===== src/rtl/regfile_sequencer_pkg.sv =====
// ============================================================================
// regfile_sequencer_pkg : shared op/state encodings and width defaults
// Revision 1.0 - initial release
// ============================================================================
`default_nettype none

package regfile_sequencer_pkg;

  localparam int DATA_W_DEF = 8;
  localparam int ADDR_W_DEF = 3;

  typedef enum logic [1:0] {
    OP_READ  = 2'b00,
    OP_WRITE = 2'b01,
    OP_MOVE  = 2'b10,
    OP_SWAP  = 2'b11
  } op_e;

  typedef enum logic [2:0] {
    ST_IDLE = 3'd0,
    ST_RD_A = 3'd1,
    ST_RD_B = 3'd2,
    ST_WR_A = 3'd3,
    ST_WR_B = 3'd4,
    ST_RESP = 3'd5
  } state_e;

endpackage

`default_nettype wire


===== src/rtl/regfile_sequencer.sv =====
// ============================================================================
// regfile_sequencer : sequences READ/WRITE/MOVE/SWAP over a 1-port register file
// Revision 1.0 - initial release
// ============================================================================
`default_nettype none

module regfile_sequencer
  import regfile_sequencer_pkg::*;
#(
  parameter int DATA_W = DATA_W_DEF,
  parameter int ADDR_W = ADDR_W_DEF
) (
  input  logic              clock,
  input  logic              reset,
  input  logic              req_valid,
  output logic              req_ready,
  input  logic [1:0]        req_op,
  input  logic [ADDR_W-1:0] req_ra,
  input  logic [ADDR_W-1:0] req_rb,
  input  logic [DATA_W-1:0] req_wdata,
  output logic              rsp_valid,
  input  logic              rsp_ready,
  output logic [DATA_W-1:0] rsp_a,
  output logic [DATA_W-1:0] rsp_b,
  output logic [ADDR_W-1:0] rf_addr,
  output logic              rf_we,
  output logic [DATA_W-1:0] rf_din,
  input  logic [DATA_W-1:0] rf_dout
);

  state_e              r_state;
  op_e                 r_op;
  logic [ADDR_W-1:0]   r_ra;
  logic [ADDR_W-1:0]   r_rb;
  logic [DATA_W-1:0]   r_wdata;
  logic [DATA_W-1:0]   r_a;
  logic [DATA_W-1:0]   r_b;
  logic                r_req_ready;
  logic                r_rsp_valid;
  logic [DATA_W-1:0]   r_rsp_a;
  logic [DATA_W-1:0]   r_rsp_b;
  logic [ADDR_W-1:0]   r_rf_addr;
  logic                r_rf_we;
  logic [DATA_W-1:0]   r_rf_din;

  // Register-file drive is computed for the state being entered, so every
  // output is a flop and drops to zero the instant reset asserts.
  always_ff @(posedge clock or negedge reset) begin
    if (!reset) begin
      r_state     <= ST_IDLE;
      r_op        <= OP_READ;
      r_ra        <= '0;
      r_rb        <= '0;
      r_wdata     <= '0;
      r_a         <= '0;
      r_b         <= '0;
      r_req_ready <= 1'b0;
      r_rsp_valid <= 1'b0;
      r_rsp_a     <= '0;
      r_rsp_b     <= '0;
      r_rf_addr   <= '0;
      r_rf_we     <= 1'b0;
      r_rf_din    <= '0;
    end else begin
      r_rf_addr <= '0;
      r_rf_we   <= 1'b0;
      r_rf_din  <= '0;
      case (r_state)
        ST_IDLE: begin
          r_req_ready <= 1'b1;
          if (r_req_ready && req_valid) begin
            r_req_ready <= 1'b0;
            r_op        <= op_e'(req_op);
            r_ra        <= req_ra;
            r_rb        <= req_rb;
            r_wdata     <= req_wdata;
            r_rf_addr   <= req_ra;
            if (op_e'(req_op) == OP_WRITE) begin
              r_state  <= ST_WR_A;
              r_rf_we  <= 1'b1;
              r_rf_din <= req_wdata;
            end else begin
              r_state <= ST_RD_A;
            end
          end
        end
        ST_RD_A: begin
          r_a       <= rf_dout;
          r_rf_addr <= r_rb;
          if (r_op == OP_MOVE) begin
            r_state  <= ST_WR_B;
            r_rf_we  <= 1'b1;
            r_rf_din <= rf_dout;
          end else begin
            r_state <= ST_RD_B;
          end
        end
        ST_RD_B: begin
          r_b <= rf_dout;
          if (r_op == OP_SWAP) begin
            r_state   <= ST_WR_A;
            r_rf_addr <= r_ra;
            r_rf_we   <= 1'b1;
            r_rf_din  <= rf_dout;
          end else begin
            r_state     <= ST_RESP;
            r_rsp_valid <= 1'b1;
            r_rsp_a     <= r_a;
            r_rsp_b     <= rf_dout;
          end
        end
        ST_WR_A: begin
          if (r_op == OP_SWAP) begin
            r_state   <= ST_WR_B;
            r_rf_addr <= r_rb;
            r_rf_we   <= 1'b1;
            r_rf_din  <= r_a;
          end else begin
            r_state     <= ST_RESP;
            r_rsp_valid <= 1'b1;
            r_rsp_a     <= r_wdata;
            r_rsp_b     <= '0;
          end
        end
        ST_WR_B: begin
          r_state     <= ST_RESP;
          r_rsp_valid <= 1'b1;
          r_rsp_a     <= r_a;
          r_rsp_b     <= (r_op == OP_SWAP) ? r_b : '0;
        end
        ST_RESP: begin
          if (rsp_ready) begin
            r_state     <= ST_IDLE;
            r_rsp_valid <= 1'b0;
            r_req_ready <= 1'b1;
          end
        end
        default: begin
          r_state     <= ST_IDLE;
          r_rsp_valid <= 1'b0;
          r_req_ready <= 1'b0;
        end
      endcase
    end
  end

  assign req_ready = r_req_ready;
  assign rsp_valid = r_rsp_valid;
  assign rsp_a     = r_rsp_a;
  assign rsp_b     = r_rsp_b;
  assign rf_addr   = r_rf_addr;
  assign rf_we     = r_rf_we;
  assign rf_din    = r_rf_din;

endmodule

`default_nettype wire


===== config.mk =====
export PLATFORM = ihp-sg13g2
export DESIGN_NAME = regfile_sequencer
export DESIGN_NICKNAME = d
export VERILOG_FILES = /design/src/rtl/regfile_sequencer_pkg.sv /design/src/rtl/regfile_sequencer.sv
export SDC_FILE = /design/constraint.sdc
export NUM_CORES = 1
export LEC_CHECK = 0
export BUFFER_PORTS_ARGS = -buffer_cell sg13g2_buf_2
export CORE_AREA = 17 17 117 120
export DETAILED_ROUTE_END_ITERATION = 7
export DIE_AREA = 0 0 134 137
export PLACE_DENSITY_LB_ADDON = 0.15
export SETUP_SLACK_MARGIN = 0.1
export SLEW_MARGIN = 25
export SYNTH_ARGS = -nofsm -noshare
export SYNTH_HDL_FRONTEND = slang
export SYNTH_SLANG_ARGS = --single-unit

===== constraint.sdc =====
create_clock -name clock -period 1.25 [get_ports clock]
set_input_delay 0.1875 -clock clock [delete_from_list [all_inputs] [get_ports clock]]
set_output_delay 0.1875 -clock clock [all_outputs]
set_load 0.1 [all_outputs]

* After elaboration in Yosys (flattened, before gate mapping)
Cells that the tools add are included.
** Cells by class
- Equal/unequal tests :: 13
- Multiplexer cells :: 35
- Bitwise gates (word level) :: 2
- Reductions and logical operators :: 11
** Operators with widths (count)
- 2-to-1 mux 8 bit :: 10
- case mux 8 bit (3 select lines) :: 2
- case mux 8 bit (4 select lines) :: 1
- 2-to-1 mux 3 bit :: 7
- case mux 3 bit (6 select lines) :: 1
- case mux 3 bit (4 select lines) :: 1
- != test 2 bit (second input constant) :: 5
- 2-to-1 mux 1 bit :: 9
- == test 3 x 2 -> 1 bit (second input constant) :: 2
- == test 3 bit (second input constant) :: 2
- case mux 1 bit (3 select lines) :: 2
- AND reduction 2 bit :: 3
- AND reduction 3 bit :: 2
- == test 2 bit (second input constant) :: 2
- case mux 1 bit (4 select lines) :: 1
- OR reduction 2 bit :: 2
- OR reduction 4 bit :: 1
- == test 3 x 1 -> 1 bit (second input constant) :: 1
- logical NOT 3 bit :: 1
- nonzero test 3 bit :: 1
- == test 2 x 1 -> 1 bit (second input constant) :: 1
- 2-to-1 mux 2 bit :: 1
- NOT 1 bit :: 2
- logical AND 1 bit :: 1
** Storage, ports and cells
- Input port bits :: 28
- Logic and storage cells :: 75
- Register bits after elaboration :: 65
- Output and inout port bits :: 30

* Longest topological paths before layout
Gate-level depths: netlist of run 1.
- Depth in word-level cells :: 4
- Depth in mapped cells :: 7
- Depth with buffers taken out :: 4

* Worst setup path before layout of run 1
OpenSTA, ideal clock, no wires.
- Path type :: reg-to-reg
- Start :: register r_req_ready, in the netlist req_ready
- End :: register r_op[0]
- Arrival time :: 1.168 ns
- Library setup time :: 0.122 ns
- Required time :: 1.128 ns
- Path buffers :: 1
- Slack :: -0.040 ns
- Cell stages (with the launch flop) :: 5
- Period minus slack after synthesis :: 1.290 ns
- Path through :: dfrbpq_1 nand2_1 nor2_2 buf_8 mux2_1
** Between the ends
- Word-level cells in the longest chain between the ends :: 2
** RTL lines
- from (decl) :: RTL line regfile_sequencer.sv:38 : logic r_req_ready;
- from (signal assigned) :: RTL line regfile_sequencer.sv:57 : r_req_ready <= 1'b0;
- from (signal assigned) :: RTL line regfile_sequencer.sv:70 : r_req_ready <= 1'b1;
- from (signal assigned) :: RTL line regfile_sequencer.sv:72 : r_req_ready <= 1'b0;
- logical AND 1 bit :: RTL line regfile_sequencer.sv:71 : if (r_req_ready && req_valid) begin
- AND reduction 2 bit (no source line)
- to (signal assigned) :: RTL line regfile_sequencer.sv:73 : r_op <= op_e'(req_op);
- to (decl) :: RTL line regfile_sequencer.sv:32 : op_e r_op;
No other way between the ends.
A chain may end at the register's enable or synchronous reset.

* Final worst setup path of run 1
- Start :: register r_state[1]
- End :: register r_rsp_b[6], in the netlist rsp_b[6]
** Between the ends
- Word-level cells in the longest chain between the ends :: 3
- Elaborated cells on any way between the ends :: 8
- Classes of those cells :: eq/ne: 5; mux: 1; reduce/logical: 2
** RTL lines
- from (decl) :: RTL line regfile_sequencer.sv:31 : state_e r_state;
- from (signal assigned) :: RTL line regfile_sequencer.sv:50 : r_state <= ST_IDLE;
- from (signal assigned) :: RTL line regfile_sequencer.sv:79 : r_state <= ST_WR_A;
- from (signal assigned) :: RTL line regfile_sequencer.sv:83 : r_state <= ST_RD_A;
- == test 3 x 2 -> 1 bit / == test 3 bit (equally long branches) :: RTL line regfile_sequencer.sv:68 : case (r_state)
- != test 2 bit (no source line) / nonzero test 3 bit (equally long branches)
- AND reduction 3 bit (no source line)
- to (signal assigned) :: RTL line regfile_sequencer.sv:109 : r_rsp_b <= rf_dout;
- to (signal assigned) :: RTL line regfile_sequencer.sv:129 : r_rsp_b <= (r_op == OP_SWAP) ? r_b : '0;
- to (decl) :: RTL line regfile_sequencer.sv:41 : logic [DATA_W-1:0] r_rsp_b;
Parallel ways exist; a longest one is shown, timed or not.

==> results.cfg, run 1 <==
[layout]
fillCellCount = 488
drive_gt1_share_pct = 26.90
nets = 383
diodes = 0
stdcell_area_um2 = 6414
final_util_pct = 65.68
areaGrowthSynthToFinish_pct = 21.14

[route]
ant_nets = 0
drtPass1Iterations = 4
wl_per_cell_um = 25.51
drtIter0Drc = 107
vias = 2187
drc = 0
viasPerCell = 5.943
finalWirelength_um = 9388

[clocking]
cts_setup_buffers = 0
cts_htree_levels = 4
cts_buffer_depth = 2
root_buffer = buf_4
cts_tree = built
cts_hold_buf = 0
cts_sinks = 65
clk_latency_ps = 330
cts_buffers = 17
path_clk_slew_ps = 30

[hold_path]
worstHoldEndpoint = r_ra[0]
worstHoldPathType = primary input to flip-flop
whs_path_depth = 3
worstHoldStart = req_ra[0]

[timing]
slew_violations = 0
drv_fanout = 1
slew_headroom_pct = 88.44
rsz0062_at_grt = no
max_freq_ghz = 0.9412
finalSetupTns_ps = 0
hold_violations = 0
clock_skew_ps = 3.361
fin_crit_sh_pct = 85.00
finalSetupViolCount = 0
setup_slack_ps = 187.5
tightest_slew_ps = 289.9
min_period_ps = 1062

[setup_path]
path_cells = nor2b_2, a22oi_1, buf_2, buf_2, buf_2, buf_1, a21oi_1
worstSetupStartpointType = flip-flop
crit_fanout = 8
crit_buf_inv = 4
regToRegSetupSlack_ps = 190
end_kind = flip-flop
crit_top_cell = buf_2
cp_top_family = buffers and inverters
rr_startpoint = r_state[1]
r2r_cells = 7
arrival_ps = 1260
critPathSlowestCell = dfrbpq_2
max_stage_delay_ps = 210
worst_r2r_endpoint = rsp_b[6]
worstPathRequired_ps = 1450
critical_path_class = flip-flop to flip-flop

[placed_design]
dp_hpwl_um = 7094
portBuffers = 57
gp_congestion = 0.4729
preCtsSetupSlack_ps = 21.56
placed_cell_area_um2 = 5922

[synth]
ys_seq_area_share_pct = 60.15
syn_inst = 255
yosysUniqueCellTypes = 27
syn-num-nets = 283
yosysWarnings = 1
ys_ff_latch = 65
syn_area_um2 = 5294
avgSynthCellArea_um2 = 20.76

[run_status]
outcome = complete, but fails checks
violations = max-fanout violations

[floorplan]
core-area_um2 = 9765
initial_core_util_pct = 54.22
dieArea_um2 = 18360
die_x_um = 134
nWellTaps = 0
die_h_um = 137
std_cell_rows = 26
io_pins = 58

[power]
power_mw = 9.381
peakVddDrop_v = 0.009597
pwr_density_cell_nw_per_um2 = 1463
p_leak_nw = 249.7

[global_routing]
grt_pass1_vias = 2367
grt_pass1_wl_um = 15040
grt_max_degree = 17
grt_overflow = 0
grt_use_total_pct = 7.353
antenna_found_initial = 0

[job]
maxCapViolCount = 0
==> sequential cells by signal, indices dropped and copies added (netlist names), 2 cells and up <==
signal / count
r_a: 8
r_b: 8
r_wdata: 8
rf_din: 8
rsp_a: 8
rsp_b: 8
r_ra: 3
r_rb: 3
r_state: 3
rf_addr: 3
r_op: 2
==> synthesized netlist by cell type (all sizes together) <==
cell / number / area [um^2]
a21o: 1 / 12.70
a21oi: 13 / 117.9
a221oi: 9 / 130.6
a22oi: 15 / 162.7
and2: 2 / 18.14
and3: 1 / 12.70
and4: 1 / 14.52
buf: 12 / 166.9
dfrbpq: 65 / 3184
inv: 24 / 130.6
mux2: 38 / 691.3
nand2: 19 / 141.5
nand2b: 6 / 54.43
nand3: 1 / 9.072
nor2: 10 / 79.83
nor2b: 4 / 39.92
nor3: 2 / 32.66
o21ai: 29 / 263.1
or2: 2 / 18.14
or3: 1 / 12.70
==> how the worst max path moves through the flow <==
stage                from       end  depth (start not counted)
6_report       r_state[1]  rsp_b[6]                          7
3_3_place_gp      r_op[0]  rsp_a[4]                          4
4_1_cts        r_state[1]  rsp_b[6]                          7
2_1_floorplan   req_ready   r_op[0]                          4
3_5_place_dp      r_op[0]  rsp_b[6]                          7
5_1_grt        r_state[1]  rsp_b[6]                          8
==> placed cells by master (no fill, tap or decap), drive strengths merged, types with 2 or more instances in the layout <==
master	netlist	routed
dfrbpq	65	65
nor3	2	2
a21oi	13	13
inv	24	39
or2	2	2
nand2b	6	6
o21ai	29	29
nand2	19	19
a221oi	9	9
mux2	38	38
buf	12	110
nor2	10	10
and2	2	2
nor2b	4	4
a22oi	15	15
==> logic make-up (layout without fill, tap and decap cells) <==
logic type	Yosys count	count (layout)	synth area share (%)
and+or+nand+nor	49	49	8.191
muxes	38	38	13.06
AOI/OAI and AO/OA	67	67	12.98
buffers and inverters	36	149	5.621
DFF	65	65	60.15
==> per-stage QoR <==
stage	instances	hold slack, ps
global placement	335	281.2
finish	368	25.94
detailed placement	336	281.8
CTS	368	14.05
global route	368	3.499
floorplan	255	273.6
==> routing by layer <==
layer / track usage [%] / part of all wire, % / wire length (um)
Metal4: 0.1235 / 2.6 / 241
Metal2: 19.14 / 56 / 5222
Metal3: 10.98 / 42 / 3924
Metal5: 0 / 0 / 0
==> worst register-to-register path: cells and delay by family (launching register included) <==
kind | cells | stage delay (ps)
AO/OA/AOI/OAI | 2 | 190
flip-flops | 1 | 210
buffers and inverters | 4 | 370
AND/OR/NAND/NOR | 1 | 160
==> area by class of cell <==
cell class              count  area [um^2]  area share (%)
flip-flops and latches     65         3195           49.82
multi-input cells         154         1816           28.32
repair buffers             93        796.5           12.42
clock buffers              17        391.9           6.110
inverters                  24        132.5           2.065
clock inverters            15        81.65           1.273
==> repair_timing <==
item                       CTS  global route
pin swaps                    0             0
setup endpoints to repair    5            10
resized for setup            4             5
==> where the power goes <==
part | internal [mW] | total (mW) | switching, mW
clock network | 0.999 | 1.61 | 0.607
logic | 1.09 | 3.28 | 2.19
registers | 4.14 | 4.49 | 0.352
Note: power is estimated with default switching activity, not from simulation.
==> run 2, diff against run 1 <==
==> constraint.sdc (replaced) <==
create_clock -name clock -period 1 [get_ports clock]
set_input_delay 0.15 -clock clock [delete_from_list [all_inputs] [get_ports clock]]
set_output_delay 0.15 -clock clock [all_outputs]
set_load 0.1 [all_outputs]
==> results.cfg, run 2 (synthesis gave the netlist of run 1 again) <==
[run_status]
outcome = complete, but fails checks
violations = max-fanout violations, negative setup slack

[global_routing]
grt_pass1_wl_um = 15650
grt_max_degree = 17
antenna_found_initial = 0
grt_use_total_pct = 7.698
grt_pass1_vias = 2415
grt_overflow = 0

[timing]
slew_headroom_pct = 91.03
finalSetupViolCount = 3
slew_violations = 0
setup_slack_ps = -15.24
fin_crit_sh_pct = 101.5
min_period_ps = 1015
drv_fanout = 1
hold_violations = 0
tightest_slew_ps = 224.9
max_freq_ghz = 0.9850
rsz0062_at_grt = yes
clock_skew_ps = 2.983

[setup_path]
critPathSlowestCell = dfrbpq_2
arrival_ps = 1230
max_stage_delay_ps = 200
critical_path_class = flip-flop to flip-flop
cp_top_family = buffers and inverters
crit_fanout = 8
worstPathRequired_ps = 1210
end_kind = flip-flop
crit_buf_inv = 3
worstSetupStartpointType = flip-flop
path_cells = buf_1, nor2b_2, buf_1, nand2_2, buf_8, mux2_1, mux2_1

[route]
wl_per_cell_um = 25.72
finalWirelength_um = 10080
viasPerCell = 5.888
drc = 0
vias = 2308
drtIter0Drc = 137
ant_nets = 0
drtPass1Iterations = 4

[floorplan]
die_x_um = 134
nWellTaps = 0
die_h_um = 137
core-area_um2 = 9765
std_cell_rows = 26
dieArea_um2 = 18360
io_pins = 58
initial_core_util_pct = 54.22

[layout]
areaGrowthSynthToFinish_pct = 35.57
drive_gt1_share_pct = 31.63
stdcell_area_um2 = 7178
diodes = 0
mostFrequentLayoutCells = dfrbpq_1 (59), inv_1 (39), mux2_1 (37), buf_8 (37), buf_2 (34)
final_common_cell = dfrbpq_1
final_util_pct = 73.50
nets = 407

[power]
power.switching_mw = 4.096
pwr_density_cell_nw_per_um2 = 1749
share_comb_of_total_power_pct = 39.3
peakVddDrop_v = 0.01679
intPower_mw = 8.456
p_leak_nw = 226.3
p_clk_share_pct = 16.0
pwr-share-seq_pct = 44.8
switching_share_pct = 32.63

[clocking]
cts_htree_levels = 4
cts_buffers = 17
clk_latency_ps = 330
cts_tree = built
root_buffer = buf_4
cts_sinks = 65
path_clk_slew_ps = 30
cts_buffer_depth = 2

[placed_design]
portBuffers = 57
gp_congestion = 0.4842
dp_hpwl_um = 7029
placed_cell_area_um2 = 6091

[job]
maxCapViolCount = 0

[hold_path]
worstHoldPathType = primary input to flip-flop
==> run 2: changes by cell type in the layout (fill, tap and decap cells not counted), sizes merged <==
cell | previous run | this run
buf | 110 | 127
dlygate4sd3 | 0 | 7
==> run 2: final cells by class <==
cell class              count  area, um^2
inverters                  24       130.6
multi-input cells         154        1851
clock buffers              17       391.9
flip-flops and latches     65        3195
repair buffers            117        1528
fillers                   416        2587
clock inverters            15       81.65
==> run 2: worst paths after layout <==
kind,startpoint,end,cells after the start,slack (ps)
worst min-delay path,req_wdata[2],r_wdata[2],2,20
worst min register to register,rsp_b[2],rsp_b[2],2,290
min in group asynchronous,reset,r_rb[2],1,80
worst max-delay path,r_state[2],rsp_a[0],7,-20
worst max register to register,r_state[2],rsp_a[0],7,-20
max in group asynchronous,reset,rf_din[2],2,620
==> run 2: metrics by stage <==
stage | setup slack, ps | total power [mW] | std cells | TNS (ps) | hold WS [ps]
5_1_grt | -55.86 | 13.11 | 392 | -502.2 | 0.5208
3_5_place_dp | 12.45 | 9.826 | 340 | 0 | 278.9
6_report | -15.24 | 12.55 | 392 | -24.95 | 19.91
4_1_cts | 46.84 | 12.16 | 387 | 0 | 4.565
3_3_place_gp | 27.34 | 9.751 | 340 | 0 | 276.2
2_1_floorplan | 6.363 | 8.948 | 255 | 0 | 245.6
==> run 2: what timing repair did <==
action                     4_1_cts  5_1_grt
setup buffers                    9        4
gates cloned                     0        0
setup endpoints to repair       70       76
gates resized for setup         24       43
pin swaps                        7       13
hold buffers                     6        1
hold endpoints to repair         6        1
==> run 2: power groups by stage <==
stage,Sequential [mW],Combinational [mW],Clock [mW]
after floorplan,7.10,1.85,0
after global placement,5.58,4.17,0
after detailed placement,5.61,4.21,0
after CTS,5.59,4.53,2.03
after global routing,5.71,5.23,2.16
final,5.62,4.93,2.00
==> run 2: layer usage <==
layer / up-vias / GRT usage [%] / routed length, um
Metal1: 1207 / - / -
Metal5: - / 0 / 0
Metal2: 1051 / 20.30 / 5870
Metal4: 0 / 0 / 228
Metal3: 50 / 11.39 / 3983
